===== src/rtl/eth_cks_pkg.sv =====
// Shared types and constants for the ETH TX checksum-engine scheduler.
// Also carries the header words used elsewhere in ETH_TX.
package eth_cks_pkg;

    typedef enum logic [2:0] {
        ST_IDLE = 3'd0,
        ST_LOAD = 3'd1,
        ST_TRIG = 3'd2,
        ST_WAIT = 3'd3,
        ST_DONE = 3'd4,
        ST_GAP  = 3'd5
    } cks_state_e;

    localparam logic SRC_UDP  = 1'b0;
    localparam logic SRC_ICMP = 1'b1;

    localparam logic [15:0] IP_WORD   = 16'h4500;
    localparam logic [15:0] UDP_WORD  = 16'h0011;
    localparam logic [15:0] ICMP_WORD = 16'h0001;

    // Round-robin pick: on a tie the source that did not win last time goes.
    function automatic logic rr_pick(input logic req_udp, input logic req_icmp,
                                     input logic last_grant);
        if (req_udp && req_icmp) begin
            return ~last_grant;
        end else if (req_icmp) begin
            return SRC_ICMP;
        end
        return SRC_UDP;
    endfunction

endpackage


===== src/rtl/cks_rr_arb2.sv =====
// Two-input round-robin arbiter. The grant is combinational; the history
// register only moves when the scheduler commits a job with the load strobe.
module cks_rr_arb2
    import eth_cks_pkg::*;
(
    input  logic clk,
    input  logic srst,
    input  logic req_udp,
    input  logic req_icmp,
    input  logic load,
    input  logic load_src,
    output logic grant
);

    logic last_grant_q;
    logic last_grant_d;

    always_comb begin
        last_grant_d = last_grant_q;
        if (load) begin
            last_grant_d = load_src;
        end
    end

    // Reset to ICMP so that UDP wins the first tie.
    always_ff @(posedge clk) begin
        if (srst) begin
            last_grant_q <= SRC_ICMP;
        end else begin
            last_grant_q <= last_grant_d;
        end
    end

    assign grant = rr_pick(req_udp, req_icmp, last_grant_q);

endmodule


===== src/rtl/eth_cks_sched.sv =====
// Schedules UDP and ICMP checksum jobs onto the shared checksum engine and
// owns the IP identification counter.
module eth_cks_sched
    import eth_cks_pkg::*;
#(
    parameter int unsigned TRIG_LEN    = 4,
    parameter int unsigned GAP_CYC     = 2,
    parameter int unsigned TIMEOUT_CYC = 255,
    parameter logic [15:0] IDENT_INIT  = 16'h0
) (
    input  logic        CLK_125M,
    input  logic        SYS_RST,
    input  logic        UDP_REQ,
    input  logic [31:0] UDP_REQ_SUM,
    input  logic [15:0] UDP_REQ_LEN,
    input  logic [31:0] UDP_REQ_IP,
    output logic        UDP_ACK,
    input  logic        ICMP_REQ,
    input  logic [31:0] ICMP_REQ_SUM,
    input  logic [31:0] ICMP_REQ_IP,
    output logic        ICMP_ACK,
    output logic        TRIG_UDP_CKS,
    output logic        TRIG_ICMP_CKS,
    output logic [31:0] UDP_DATA_SUM,
    output logic [15:0] UDP_DATA_LEN,
    output logic [31:0] ICMP_DATA_SUM,
    output logic [31:0] PC_IP,
    output logic [15:0] IP_IDENTIF,
    input  logic        TRIG_TX_CKS,
    output logic        CKS_ERR,
    output logic        BUSY
);

    localparam logic [15:0] TRIG_LAST    = 16'(TRIG_LEN - 1);
    localparam logic [15:0] GAP_LAST     = 16'(GAP_CYC - 1);
    localparam logic [15:0] TIMEOUT_LAST = 16'(TIMEOUT_CYC - 1);

    cks_state_e  state_q, state_d;
    logic        src_q, src_d;
    logic [15:0] cnt_q, cnt_d;
    logic        err_q, err_d;
    logic        tx_d1_q, tx_d1_d;
    logic [15:0] ident_q, ident_d;
    logic [31:0] udp_sum_q, udp_sum_d;
    logic [15:0] udp_len_q, udp_len_d;
    logic [31:0] icmp_sum_q, icmp_sum_d;
    logic [31:0] pc_ip_q, pc_ip_d;

    logic arb_grant;
    logic arb_load;
    logic tx_done;

    cks_rr_arb2 u_arb (
        .clk      (CLK_125M),
        .srst     (SYS_RST),
        .req_udp  (UDP_REQ),
        .req_icmp (ICMP_REQ),
        .load     (arb_load),
        .load_src (src_q),
        .grant    (arb_grant)
    );

    // Only a fresh rising edge of the engine's done level counts.
    assign tx_done = TRIG_TX_CKS & ~tx_d1_q;

    always_comb begin
        state_d    = state_q;
        src_d      = src_q;
        cnt_d      = cnt_q;
        err_d      = err_q;
        ident_d    = ident_q;
        udp_sum_d  = udp_sum_q;
        udp_len_d  = udp_len_q;
        icmp_sum_d = icmp_sum_q;
        pc_ip_d    = pc_ip_q;
        tx_d1_d    = TRIG_TX_CKS;
        arb_load   = 1'b0;

        case (state_q)
            ST_IDLE: begin
                if (UDP_REQ || ICMP_REQ) begin
                    src_d   = arb_grant;
                    state_d = ST_LOAD;
                end
            end
            ST_LOAD: begin
                arb_load = 1'b1;
                if (src_q == SRC_UDP) begin
                    udp_sum_d  = UDP_REQ_SUM;
                    udp_len_d  = UDP_REQ_LEN;
                    icmp_sum_d = 32'h0;
                    pc_ip_d    = UDP_REQ_IP;
                end else begin
                    udp_sum_d  = 32'h0;
                    udp_len_d  = 16'h0;
                    icmp_sum_d = ICMP_REQ_SUM;
                    pc_ip_d    = ICMP_REQ_IP;
                end
                cnt_d   = 16'h0;
                state_d = ST_TRIG;
            end
            ST_TRIG: begin
                if (cnt_q == TRIG_LAST) begin
                    cnt_d   = 16'h0;
                    state_d = ST_WAIT;
                end else begin
                    cnt_d = cnt_q + 16'd1;
                end
            end
            ST_WAIT: begin
                // A genuine done in the last watchdog cycle still wins.
                if (tx_done) begin
                    err_d   = 1'b0;
                    state_d = ST_DONE;
                end else if (cnt_q == TIMEOUT_LAST) begin
                    err_d   = 1'b1;
                    state_d = ST_DONE;
                end else begin
                    cnt_d = cnt_q + 16'd1;
                end
            end
            ST_DONE: begin
                if (!err_q) begin
                    ident_d = ident_q + 16'd1;
                end
                cnt_d   = 16'h0;
                state_d = ST_GAP;
            end
            ST_GAP: begin
                if (cnt_q == GAP_LAST) begin
                    cnt_d   = 16'h0;
                    state_d = ST_IDLE;
                end else begin
                    cnt_d = cnt_q + 16'd1;
                end
            end
            default: begin
                state_d = ST_IDLE;
            end
        endcase
    end

    always_ff @(posedge CLK_125M) begin
        if (SYS_RST) begin
            state_q    <= ST_IDLE;
            src_q      <= SRC_UDP;
            cnt_q      <= 16'h0;
            err_q      <= 1'b0;
            tx_d1_q    <= 1'b0;
            ident_q    <= IDENT_INIT;
            udp_sum_q  <= 32'h0;
            udp_len_q  <= 16'h0;
            icmp_sum_q <= 32'h0;
            pc_ip_q    <= 32'h0;
        end else begin
            state_q    <= state_d;
            src_q      <= src_d;
            cnt_q      <= cnt_d;
            err_q      <= err_d;
            tx_d1_q    <= tx_d1_d;
            ident_q    <= ident_d;
            udp_sum_q  <= udp_sum_d;
            udp_len_q  <= udp_len_d;
            icmp_sum_q <= icmp_sum_d;
            pc_ip_q    <= pc_ip_d;
        end
    end

    assign TRIG_UDP_CKS  = (state_q == ST_TRIG) && (src_q == SRC_UDP);
    assign TRIG_ICMP_CKS = (state_q == ST_TRIG) && (src_q == SRC_ICMP);
    assign UDP_ACK       = (state_q == ST_DONE) && (src_q == SRC_UDP);
    assign ICMP_ACK      = (state_q == ST_DONE) && (src_q == SRC_ICMP);
    assign CKS_ERR       = (state_q == ST_DONE) && err_q;
    assign BUSY          = (state_q != ST_IDLE);
    assign UDP_DATA_SUM  = udp_sum_q;
    assign UDP_DATA_LEN  = udp_len_q;
    assign ICMP_DATA_SUM = icmp_sum_q;
    assign PC_IP         = pc_ip_q;
    assign IP_IDENTIF    = ident_q;

endmodule


===== config.mk =====
export PLATFORM = asap7
export DESIGN_NAME = eth_cks_sched
export DESIGN_NICKNAME = d
export VERILOG_FILES = /design/src/rtl/eth_cks_pkg.sv /design/src/rtl/cks_rr_arb2.sv /design/src/rtl/eth_cks_sched.sv
export SDC_FILE = /design/constraint.sdc
export NUM_CORES = 1
export LEC_CHECK = 0
export BUFFER_PORTS_ARGS = -buffer_cell BUFx4_ASAP7_75t_R
export CAP_MARGIN = 0
export CORE_MARGIN = 0.75
export CORE_UTILIZATION = 47
export CORNER = BC
export DETAILED_ROUTE_END_ITERATION = 10
export GPL_ROUTABILITY_DRIVEN = 0
export PLACE_DENSITY = 0.79
export SLEW_MARGIN = 20
export SYNTH_ARGS = -nofsm -noshare
export SYNTH_HDL_FRONTEND = slang
export SYNTH_SLANG_ARGS = --single-unit

===== constraint.sdc =====
# times in ps, capacitances in fF
create_clock -name CLK_125M -period 220 [get_ports CLK_125M]
set_input_delay 0 -clock CLK_125M [delete_from_list [all_inputs] [get_ports CLK_125M]]
set_output_delay 0 -clock CLK_125M [all_outputs]
set_load 5 [all_outputs]

==> Yosys cells after proc, flatten, opt, wreduce, memory -nomap -nowiden <==
Index checks and enable logic that the tools add are counted.
{ "word_totals": {"ff_bits": 151, "out_inout_bits": 134, "inputBits": 149, "word_cells": 72} }
{ "classes": {"bitwise_logic": 5, "n_reduce_logical": 17, "muxes": 23, "n_addsub": 2, "eq_ne": 14} }
{ "ops": {"columns": ["op", "n"], "rows": [
  ["two-way mux 32 bit", 3],
  ["two-way mux 16 bit", 5],
  ["case mux 16 bit (4 select lines)", 1],
  ["adder 16 x 1 -> 16 bit (second input constant)", 2],
  ["case mux 3 bit (6 select lines)", 1],
  ["equality test 16 x 1 -> 1 bit (second input constant)", 1],
  ["equality test 16 x 2 -> 1 bit (second input constant)", 1],
  ["equality test 16 x 8 -> 1 bit (second input constant)", 1],
  ["two-way mux 3 bit", 5],
  ["inequality test 2 bit (second input constant)", 5],
  ["two-way mux 1 bit", 8],
  ["equality test 3 x 2 -> 1 bit (second input constant)", 2],
  ["equality test 3 bit (second input constant)", 2],
  ["logical AND 1 bit", 6],
  ["AND reduction 2 bit", 3],
  ["inverter 1 bit", 4],
  ["AND reduction 4 bit", 1],
  ["nonzero test 4 bit", 1],
  ["equality test 3 x 1 -> 1 bit (second input constant)", 1],
  ["zero test 3 bit", 1],
  ["inequality test 3 bit (second input constant)", 1],
  ["AND reduction 3 bit", 1],
  ["nonzero test 3 bit", 1],
  ["nonzero test 2 bit", 1],
  ["other kinds (3)", 3]
]} }

==> Longest topological paths before layout <==
Gate-level depths: netlist of run 1.
{ "logic_depth": {"ltp_word": 4, "ltp_mapped": 9, "ltp_nobuf": 6} }

==> Modules after synthesis <==
From an unflattened synthesis of run 1, not the netlist that was laid out.
{ "unflattened": {"cells_unflattened": 882, "hier_area_um2": 104.451} }
{ "modules_own_cells": {"columns": ["module", "cells_each", "instances", "area_each_um2"], "rows": [
  ["eth_cks_sched", 876, 1, 103.737],
  ["cks_rr_arb2", 6, 1, 0.714]
]} }

==> Worst setup path after synthesis of run 1 <==
No wires, ideal clock.
{ "synth_path": {"kind": "flip-flop to flip-flop", "from": "reg state_q[1]", "to": "reg ident_q[15], in the netlist IP_IDENTIF[15]", "synth_period_minus_slack_ps": 227.7, "setup_slack_ps": -7.7, "required_ps": 205.1, "path_stages_with_launch": 8, "path_buffers": 1, "arrival_time_ps": 212.8, "cell_sequence": "DFFHQNx1 -> NAND2x2 -> OR5x1 -> BUFx3 -> OR5x1 -> OR4x1 -> XNOR2x1 -> AND2x4"} }
{ "synth_between": {"elab_chain_len": 2} }
{ "synth_lines": {"columns": ["element", "line", "rtl"], "rows": [
  ["from (decl)", "eth_cks_sched.sv:38", "cks_state_e state_q, state_d;"],
  ["from (signal assigned)", "eth_cks_sched.sv:156", "state_q <= state_d;"],
  ["equality test 3 bit", "eth_cks_sched.sv:79", "case (state_q)"],
  ["AND reduction 2 bit (no source line)", null, null],
  ["to (signal assigned)", "eth_cks_sched.sv:161", "ident_q <= ident_d;"],
  ["to (decl)", "eth_cks_sched.sv:43", "logic [15:0] ident_q, ident_d;"]
]} }
No other way between the ends.
A chain may end at the register's enable or synchronous reset.

==> Final worst setup path of run 1 <==
{ "layout_path": {"from": "reg src_q", "to": "reg pc_ip_q[0], in the netlist PC_IP[0]"} }
{ "layout_between": {"elab_chain_len": 1} }
{ "layout_lines": {"columns": ["element", "line", "rtl"], "rows": [
  ["from (decl)", "eth_cks_sched.sv:39", "logic src_q, src_d;"],
  ["from (signal assigned)", "eth_cks_sched.sv:157", "src_q <= src_d;"],
  ["two-way mux 32 bit", "eth_cks_sched.sv:88", "if (src_q == SRC_UDP) begin"],
  ["to (signal assigned)", "eth_cks_sched.sv:165", "pc_ip_q <= pc_ip_d;"],
  ["to (decl)", "eth_cks_sched.sv:47", "logic [31:0] pc_ip_q, pc_ip_d;"]
]} }
No other way between the ends.

==> results.md, run 1 <==
* Outcome: finished with violations
* Failing checks: negative setup slack
* Combinational share of power at 0.501
* Worst path max stage delay at 47 ps
* Slew margin rel. at 0.321
* Setup Crit Path Kind: reg2reg
* Max clock buf depth at 2
* Setup violators final at 9
* CP dominant cell by count: BUFx2
* Yosys top cell by area: DFFHQNx1
* DRC Markers at 0
* Fmax at 3.84 GHz
* Nets at 1779
* Maximum fanout along the worst path at 63
* Pwr Density at 33500 nW/um2
* Vias in the first global route at 9260
* Die Wd at 16.4 um
* Routed vias/inst at 6.50
* Max IR drop VDD at 12.2 mV
* Routed Antenna Nets at 0
* Post-synth top area share at 0.423
* Top post-synthesis cells by area: DFFHQNx1 42%, OA211x2 9.4%, INVx1 8.5%
* Max-cap violations at 0
* Setup slack at placement at 1.70 ps
* Grt total ovfl at 0
* Unique masters post-synth at 29
* Avg WL per Cell at 2.20 um
* Share of layout cells above drive strength 1 at 0.624
* Critical path, cell by cell: BUFx6f -> NAND2x1 -> BUFx2 -> OA211x2 -> BUFx2 -> AOI211x1 -> BUFx2
* Synth Warn # at 1
* Total vias in the final route at 11400
* R2R Setup Slk at -40 ps
* Num CTS Buffers at 17
* Die area at 268 um2
* TritonCTS clock tree: built
* Post-Syn Nets at 1000
* RSZ-0062 raised after global routing: true
* Hold Path End: ICMP_DATA_SUM[29]$_SDFFE_PP0P_
* Row cnt at 54
* Setup WS post-layout at -40.4 ps
* Port Buffers at 282
* Switching share of power at 0.383
* Int Power at 3.71 mW
* Flops & latches, synth at 151
* Largest net degree at the start of global routing at 74
* FF-to-FF End: PC_IP[0]$_SDFFE_PP0P_
* Clk_skew at 4.24 ps
* Top Family by Delay on Critical Path: buffers and inverters
* CP Depth at 7
* Reg-to-reg startpoint: src_q$_SDFFE_PP0P_
* CP Buf/Inv Count at 4
* CP endpoint kind: flip-flop
* H-tree lvl count at 4
* Drt first pass iters at 4
* Number of diodes at 0
* Starting Density at 0.481
* Clock share of power at 0.204
* CP arrival at 318 ps
* Worst Setup SP: src_q$_SDFFE_PP0P_
* Root Driver: BUFx4
* Startpoint Class: flip-flop
* Async SR Flop Fraction at 0
* Reg2Reg Depth at 7
* Final hold vios at 0
* Slowest stage cell, crit path: DFFHQNx2
* Die Y at 16.4 um
* Hold_sp: ICMP_REQ_SUM[29]
* Cell area after synthesis at 104 um2
* HP Class: in2reg
* Data required time of the worst path at 278 ps
* Sequential area share after synthesis at 0.423
* GRT Resource Usage Total at 0.130
* Worst-Margin Slew at 217 ps
* Post-Synthesis Cells at 851
* Avg Cell Area, Syn at 0.122 um2
* Leakage power at 117 nW
* Fin crit period at 260 ps
* Slew Viols, Final at 0
* Core Box Area at 217 um2
* Final setup TNS at -182 ps
* Fin crit share at 1.18
* Worst-Skew Late Latency at 62 ps
* First-pass GRT wire length at 4490 um
* Syn-to-layout area delta at 72.7%
* Drt first-iter violations at 260
* Synth Flop Type: DFFHQNx1
* Sink Count at 151
* Sequential fraction of design power at 0.295
* I/O pin total at 283
* Psw at 2.30 mW
* Post-DP HPWL at 1750 um
* Routed Wire Length at 3850 um
* Hold Path Stages at 7
* Clk pin slew, worst setup/hold paths at 14 ps
## metrics by stage
step	hold WS, ps	cell area, um2	utilization	total power, mW	cells
3_3_place_gp	21.6	136	0.627	4.21	1225
6_report	0.822	180	0.830	6.01	1751
2_1_floorplan	2.96	104	-	3.52	851
3_5_place_dp	21.8	136	0.627	4.22	1225
4_1_cts	-26.7	162	0.747	5.67	1512
5_1_grt	0.0751	180	0.830	6.12	1751
## flip-flops by register name, indices dropped and copies added, names as in the netlist
signal              count
state_q                 3
ICMP_DATA_SUM          32
UDP_DATA_LEN           16
u_arb.last_grant_q      1
err_q                   1
IP_IDENTIF             16
cnt_q                  16
PC_IP                  32
src_q                   1
tx_d1_q                 1
UDP_DATA_SUM           32
## logic make-up (layout without fill, tap and decap cells)
logic type,count (synthesis),in the layout,synth area share
buffers and inverters,260,1052,0.127
AO/OA/AOI/OAI,174,174,0.208
XOR/XNOR,16,16,0.0251
flip-flops,151,151,0.423
AND/OR/NAND/NOR,250,250,0.216
## cells in the mapped netlist (7+ instances only)
| master | number |
|---|---|
| OA211x2 | 84 |
| OR4x1 | 11 |
| OR2x2 | 9 |
| OA21x2 | 38 |
| OR3x1 | 50 |
| AOI211x1 | 33 |
| NOR2x1 | 36 |
| OAI21x1 | 11 |
| INVx1 | 203 |
| XNOR2x2 | 7 |
| AND2x2 | 20 |
| NAND2x1 | 90 |
| AND3x1 | 19 |
| BUFx2 | 51 |
| DFFHQNx1 | 151 |
## cell type report
| type | instances | area [um2] |
|---|---|---|
| fillers | 765 | 36.8 |
| inverters | 203 | 8.89 |
| well taps | 108 | 3.15 |
| multi-input cells | 440 | 47.1 |
| clock inverters | 10 | 2.29 |
| clock buffers | 22 | 5.15 |
| repair buffers | 817 | 69.1 |
| flip-flops and latches | 151 | 44.1 |
## cell usage in the layout, fill, tap and decap left out, types with 4 or more instances in the layout
cell type | Yosys | routed
BUFx3 | 4 | 35
BUFx4 | 0 | 284
INVx1 | 203 | 202
DFFHQNx2 | 0 | 4
NAND2x1 | 90 | 88
NOR2x1 | 36 | 36
OR4x1 | 11 | 11
BUFx10 | 0 | 17
AND4x1 | 5 | 5
AND2x2 | 20 | 20
BUFx6f | 2 | 5
BUFx2 | 51 | 491
AOI211x1 | 33 | 33
CKINVDCx5p33 | 0 | 4
OR2x2 | 9 | 9
AND3x1 | 19 | 19
OR5x1 | 6 | 6
OA21x2 | 38 | 38
XNOR2x2 | 7 | 7
DFFHQNx1 | 151 | 147
OAI21x1 | 11 | 11
OA211x2 | 84 | 84
XOR2x2 | 6 | 6
AOI21x1 | 5 | 5
OR3x1 | 50 | 48
## worst reg2reg max path: cells and delay by family (launching register included)
| kind | cells | stage delay (ps) |
|---|---|---|
| flip-flops | 1 | 47 |
| AO/OA/AOI/OAI | 2 | 27 |
| AND/OR/NAND/NOR | 1 | 108 |
| buffers and inverters | 4 | 75 |
## power by group through the flow
stage	sequential, mW	combinational, mW	clock, mW
global placement	1.78	2.44	0
CTS	1.74	2.72	1.22
detailed placement	1.78	2.45	0
floorplan	1.75	1.77	0
global route	1.78	3.08	1.26
finish	1.77	3.01	1.23
## worst max-delay path by stage
stage | to
finish | PC_IP[0]$_SDFFE_PP0P_
global route | PC_IP[2]$_SDFFE_PP0P_
CTS | UDP_DATA_LEN[9]$_SDFFE_PP0P_
detailed placement | cnt_q[15]$_SDFFE_PP0P_
global placement | cnt_q[15]$_SDFFE_PP0P_
floorplan | IP_IDENTIF[15]$_SDFFE_PP0P_
## routing by layer
metal / track usage / share of wire / wire length [um] / vias up
M1: - / - / - / 4269
M2: 0.273 / 0.30 / 1150 / 5898
M3: 0.273 / 0.54 / 2080 / 982
M4: 0.0485 / 0.11 / 418 / 225
M5: 0.0411 / 0.052 / 200 / 0
M6: 0 / 0 / 0 / 0
M7: 0 / 0 / 0 / -
## what timing repair did
item / 4_1_cts / 5_1_grt
pin swaps: 0 / 4
endpoints found under the setup margin: 2 / 81
endpoints found under the hold margin: 116 / 114
hold buffers: 254 / 237
setup buffers: 1 / 2
resized for setup: 1 / 11
Power figures use the tool's default switching activity.
==> run 2: changes to the inputs <==
CORE_UTILIZATION = 52   (was 47)
PLACE_DENSITY = 0.82   (was 0.79)
clock period = 240 ps   (was 220 ps; I/O delays follow)
==> run 2 against run 1 <==
The run ends with negative hold slack, negative setup slack unresolved. Clock power decreased by 22%. Sequential cell count unchanged. Sequential share of layout area increased by 0.54 points. Non-clock buffer count decreased by 17. Utilization increased by 5.8 points. Critical endpoint is now PC_IP[6]$_SDFFE_PP0P_. Largest power group unchanged.
==> results.md, run 2 (same netlist as run 1, synthesis figures left out) <==
* Final core occ at 0.889
* Reg2Reg Depth at 7
* TritonCTS clock tree: built
* Int Power at 3.32 mW
* Largest net degree at the start of global routing at 53
* Final setup TNS at -145 ps
* Switching share of power at 0.391
* Worst path max stage delay at 55 ps
* Max IR drop VDD at 14.5 mV
* First-pass GRT wire length at 4720 um
* Slew margin rel. at 0.533
* Core Box Area at 198 um2
* Grt total ovfl at 0
* Number of diodes at 0
* Fin Hold WS at -1.04 ps
* Fin crit period at 251 ps
* Setup WS post-layout at -11.2 ps
* Combinational share of power at 0.525
* Worst-Skew Late Latency at 63 ps
* R2R Setup Slk at -11 ps
* Clk_skew at 5.00 ps
* Die Y at 15.6 um
* Clock share of power at 0.175
* Routed Wire Length at 4160 um
* Max clock buf depth at 2
* Commonest non-fill, non-tap cells in the layout: 482 x BUFx2, 283 x BUFx4, 203 x INVx1, 148 x DFFHQNx1, 90 x NAND2x1
* Slowest stage cell, crit path: DFFHQNx2
* Fin crit share at 1.05
* CP endpoint kind: flip-flop
* Max-cap violations at 0
* DRC Markers at 0
* Failing checks: negative hold slack, negative setup slack
* Num CTS Buffers at 17
* Outcome: finished with violations
* Psw at 2.13 mW
* Sequential fraction of design power at 0.300
* FF-to-FF End: PC_IP[6]$_SDFFE_PP0P_
* HP Class: in2reg
* H-tree lvl count at 4
* Hold_sp: SYS_RST
* Total vias in the final route at 11800
* Drt first pass iters at 4
* Critical path, cell by cell: INVx1 -> AND3x1 -> BUFx6f -> OA211x2 -> BUFx2 -> AOI211x1 -> BUFx2
* Root Driver: BUFx4
* Share of layout cells above drive strength 1 at 0.617
* Fmax at 3.98 GHz
* Starting Density at 0.526
* Top Family by Delay on Critical Path: buffers and inverters
* Row cnt at 52
* Pwr Density at 31000 nW/um2
* CP Buf/Inv Count at 4
* Port Buffers at 282
* Final hold vios at 1
* Worst-Margin Slew at 149 ps
* Sink Count at 151
* Post-DP HPWL at 1790 um
* Commonest non-fill, non-tap cell in the layout: BUFx2
* Die Wd at 15.6 um
* Hold Path Stages at 4
* Setup Crit Path Kind: reg2reg
* Setup violators final at 31
* Routed Antenna Nets at 0
* CP dominant cell by count: BUFx2
* Leakage power at 114 nW
* Data required time of the worst path at 295 ps
* Syn-to-layout area delta at 68.9%
* Vias in the first global route at 9384
* GRT Resource Usage Total at 0.151
* I/O pin total at 283
* Die area at 245 um2
* Startpoint Class: flip-flop
* Drt first-iter violations at 253
* Slew Viols, Final at 0
* Maximum fanout along the worst path at 50
* CP arrival at 306 ps
* Avg WL per Cell at 2.41 um
* Reg-to-reg startpoint: state_q[0]$_SDFFE_PP0P_
* Nets at 1762
* Routed vias/inst at 6.80
* Hold Path End: ICMP_DATA_SUM[6]$_SDFFE_PP0P_
* Clk pin slew, worst setup/hold paths at 13 ps
==> run 2: changes by cell type in the layout (fill, tap and decap cells not counted), sizes merged <==
cell / change
BUF: -18
INV: +5
CKINVDC: -4
==> run 2: worst max path at each step <==
stage          slack, ps  depth (start not counted)                    start                            end
2_1_floorplan         12                          7  state_q[1]$_SDFFE_PP0P_    IP_IDENTIF[15]$_SDFFE_PP0P_
3_3_place_gp          15                          6  state_q[0]$_SDFFE_PP0P_    IP_IDENTIF[15]$_SDFFE_PP0P_
3_5_place_dp          12                          6  state_q[0]$_SDFFE_PP0P_    IP_IDENTIF[15]$_SDFFE_PP0P_
4_1_cts                3                          6  state_q[1]$_SDFFE_PP0P_  UDP_DATA_SUM[29]$_SDFFE_PP0P_
5_1_grt               -2                          7  state_q[0]$_SDFFE_PP0P_          PC_IP[6]$_SDFFE_PP0P_
6_report             -11                          7  state_q[0]$_SDFFE_PP0P_          PC_IP[6]$_SDFFE_PP0P_
==> run 2: per-stage QoR <==
step,total power [mW],instances,worst slack (ps),cell area (um2)
final,5.46,1730,-11.2,176
after global placement,3.83,1209,14.6,135
after CTS,5.06,1492,3.06,158
after detailed placement,3.84,1209,12.5,135
after floorplan,3.23,851,12.3,104
after global routing,5.54,1730,-2.15,176
==> run 2: routing by layer <==
| metal | wire (um) | global-route usage | up-vias | share of wire |
|---|---|---|---|---|
| M7 | 1 | 0 | - | 0.00024 |
| M6 | 0 | 0 | 2 | 0 |
| M2 | 1210 | 0.300 | 6004 | 0.29 |
| M4 | 469 | 0.0541 | 312 | 0.11 |
| M5 | 302 | 0.0621 | 4 | 0.073 |
| M1 | - | - | 4236 | - |
| M3 | 2180 | 0.320 | 1202 | 0.52 |
==> run 2: timing repair <==
| action | 4_1_cts | 5_1_grt |
|---|---|---|
| hold buffers | 251 | 229 |
| setup endpoints to repair | 0 | 69 |
| setup buffers | 0 | 9 |
| hold endpoints to repair | 130 | 109 |
| resized for setup | 0 | 2 |
==> run 2: area by class of cell <==
| class | count | area (um2) |
|---|---|---|
| timing repair buffer | 800 | 67.5 |
| sequential | 151 | 44.1 |
| clock buffer | 21 | 4.18 |
| inverter | 203 | 8.88 |
| tap | 104 | 3.03 |
| fill | 570 | 22.1 |
| multi-input combinational | 440 | 46.9 |
| clock inverter | 11 | 1.27 |
==> run 2: worst reg2reg max path, stage delays in order (launching register included) <==
cell	delay, ps
DFFHQNx2	55
INVx1	22
AND3x1	21
BUFx6f	20
OA211x2	82
BUFx2	16
AOI211x1	10
BUFx2	19
==> run 2: power groups by stage <==
stage               Clock (mW)  Sequential, mW  Combinational [mW]
floorplan                    0            1.61                1.62
global placement             0            1.63                2.20
detailed placement           0            1.63                2.21
CTS                      0.940            1.60                2.52
global route             0.979            1.64                2.92
finish                   0.956            1.64                2.86
==> run 3: changes to the inputs <==
CORE_UTILIZATION = 30   (was 52)
PLACE_DENSITY = unset   (was 0.82)
SLEW_MARGIN = unset   (was 20)
clock period = 318 ps   (was 240 ps; I/O delays follow)
==> run 3 against run 2 <==
The flow now finishes without violations. Clock skew is 1.2 ps higher. Combinational power is 28% lower. Non-clock buffer count is 16 higher. Critical endpoint is now UDP_DATA_SUM[15]$_SDFFE_PP0P_. Highest routed layer is now M5.
==> results.md, run 3 (same netlist as run 1, synthesis figures left out) <==
* Max clock buf depth at 2
* Outcome: complete, no violations
* CP arrival at 363 ps
* Setup violators final at 0
* Clk_skew at 6.18 ps
* Die area at 405 um2
* Vias in the first global route at 9085
* Drt first-iter violations at 147
* H-tree lvl count at 4
* First-pass GRT wire length at 4310 um
* Die Wd at 20.1 um
* Startpoint Class: flip-flop
* Switching share of power at 0.375
* GRT Resource Usage Total at 0.0817
* Nets at 1778
* HP Class: in2reg
* Starting Density at 0.305
* Fin crit share at 0.962
* Fill count at 1534
* Max-cap violations at 0
* Fin crit period at 306 ps
* Leakage power at 115 nW
* RSZ-0062 raised after global routing: false
* Row cnt at 68
* Data required time of the worst path at 376 ps
* Port Buffers at 282
* Routed Wire Length at 3170 um
* Commonest non-fill, non-tap cell in the layout: BUFx2
* Hold_sp: TRIG_TX_CKS
* Die Y at 20.1 um
* Worst-Margin Slew at 218 ps
* Max IR drop VDD at 6.93 mV
* Clock share of power at 0.185
* Maximum fanout along the worst path at 49
* Psw at 1.51 mW
* Sink Count at 151
* TritonCTS clock tree: built
* Total vias in the final route at 10600
* Routed vias/inst at 5.94
* CTS resizes at 0
* Final setup TNS at 0 ps
* Setup slack at placement at 40.3 ps
* Sequential fraction of design power at 0.305
* Drt first pass iters at 3
* R2R Setup Slk at 12 ps
* Post-DP HPWL at 1810 um
* DRC Markers at 0
* Hold Path End: tx_d1_q$_SDFF_PP0_
* Setup WS post-layout at 12.1 ps
* Grt total ovfl at 0
* Hold Path Stages at 6
* Core Box Area at 341 um2
* Slew margin rel. at 0.319
* Reg2Reg Depth at 5
* Largest net degree at the start of global routing at 86
* Syn-to-layout area delta at 71.7%
* Num CTS Buffers at 17
* Final hold vios at 0
* Pwr Density at 22500 nW/um2
* Postcts setup bufs at 0
* Setup Crit Path Kind: reg2reg
* Slew Viols, Final at 0
* Commonest non-fill, non-tap cells in the layout: 522 x BUFx2, 283 x BUFx4, 203 x INVx1, 150 x DFFHQNx1, 90 x NAND2x1
* Number of diodes at 0
* Worst-Skew Late Latency at 65 ps
* Clk pin slew, worst setup/hold paths at 16 ps
* Reg-to-reg startpoint: state_q[2]$_SDFFE_PP0P_
* Avg WL per Cell at 1.78 um
* I/O pin total at 283
* Fmax at 3.27 GHz
* FF-to-FF End: UDP_DATA_SUM[15]$_SDFFE_PP0P_
* Int Power at 2.51 mW
* Share of layout cells above drive strength 1 at 0.619
* CP endpoint kind: flip-flop
* Combinational share of power at 0.510
* Root Driver: BUFx4
* Fin Hold WS at 3.28 ps
* Routed Antenna Nets at 0
==> run 3: cell count changes in the layout (fill, tap and decap cells not counted), moves of 2 or more <==
cell | before | now
DFFHQNx2 | 3 | 1
BUFx2 | 482 | 522
INVx3 | 4 | 1
DFFHQNx1 | 148 | 150
BUFx3 | 31 | 5
CKINVDCx6p67 | 0 | 2
BUFx4f | 0 | 2
==> run 3: power groups by stage <==
stage / combinational (mW) / clock, mW / sequential (mW)
2_1_floorplan: 1.22 / 0 / 1.21
3_3_place_gp: 1.67 / 0 / 1.25
3_5_place_dp: 1.67 / 0 / 1.24
4_1_cts: 1.90 / 0.752 / 1.22
5_1_grt: 2.13 / 0.775 / 1.23
6_report: 2.05 / 0.742 / 1.23
==> run 3: final cells by class <==
cell class              count  area, um2  share of cell area
repair buffers            816       68.6               0.384
clock inverters            11       2.07              0.0116
flip-flops and latches    151       44.0               0.246
multi-input cells         440       46.9               0.262
well taps                 136       3.97              0.0222
clock buffers              21       4.27              0.0239
inverters                 203       8.88              0.0497
==> run 3: per-layer routing <==
metal	routed length, um	global-route usage	up-vias
M6	0	0	0
M7	0	0	-
M4	327	0.0340	157
M2	1160	0.184	5499
M3	1570	0.157	639
M5	112	0.0255	0
M1	-	-	4269
==> run 3: worst max path at each step <==
| stage | start | slack, ps | depth (start not counted) | end |
|---|---|---|---|---|
| after floorplan | state_q[1]$_SDFFE_PP0P_ | 90 | 7 | IP_IDENTIF[15]$_SDFFE_PP0P_ |
| after global placement | state_q[2]$_SDFFE_PP0P_ | 46 | 4 | UDP_DATA_SUM[25]$_SDFFE_PP0P_ |
| after detailed placement | state_q[2]$_SDFFE_PP0P_ | 40 | 4 | UDP_DATA_SUM[21]$_SDFFE_PP0P_ |
| after CTS | state_q[2]$_SDFFE_PP0P_ | 27 | 5 | UDP_DATA_SUM[7]$_SDFFE_PP0P_ |
| after global routing | state_q[2]$_SDFFE_PP0P_ | 12 | 5 | UDP_DATA_SUM[9]$_SDFFE_PP0P_ |
| final | state_q[2]$_SDFFE_PP0P_ | 12 | 5 | UDP_DATA_SUM[15]$_SDFFE_PP0P_ |
==> run 3: repair_timing <==
item                       in CTS  in global routing
hold buffers                  253                269
setup endpoints to repair       0                  0
hold endpoints to repair      116                115
==> run 3: through the flow <==
step	utilization	cells	cell area, um2	power, mW
2_1_floorplan	-	851	104	2.44
3_3_place_gp	0.394	1224	134	2.91
3_5_place_dp	0.394	1224	134	2.91
4_1_cts	0.466	1509	159	3.88
5_1_grt	0.524	1778	179	4.14
6_report	0.524	1778	179	4.01
==> run 3: worst max-delay path: stages, from the launching register on <==
cell,delay [ps]
DFFHQNx1,61
INVx1,25
OR3x4,61
OA21x2,57
OA211x2,53
BUFx2,15
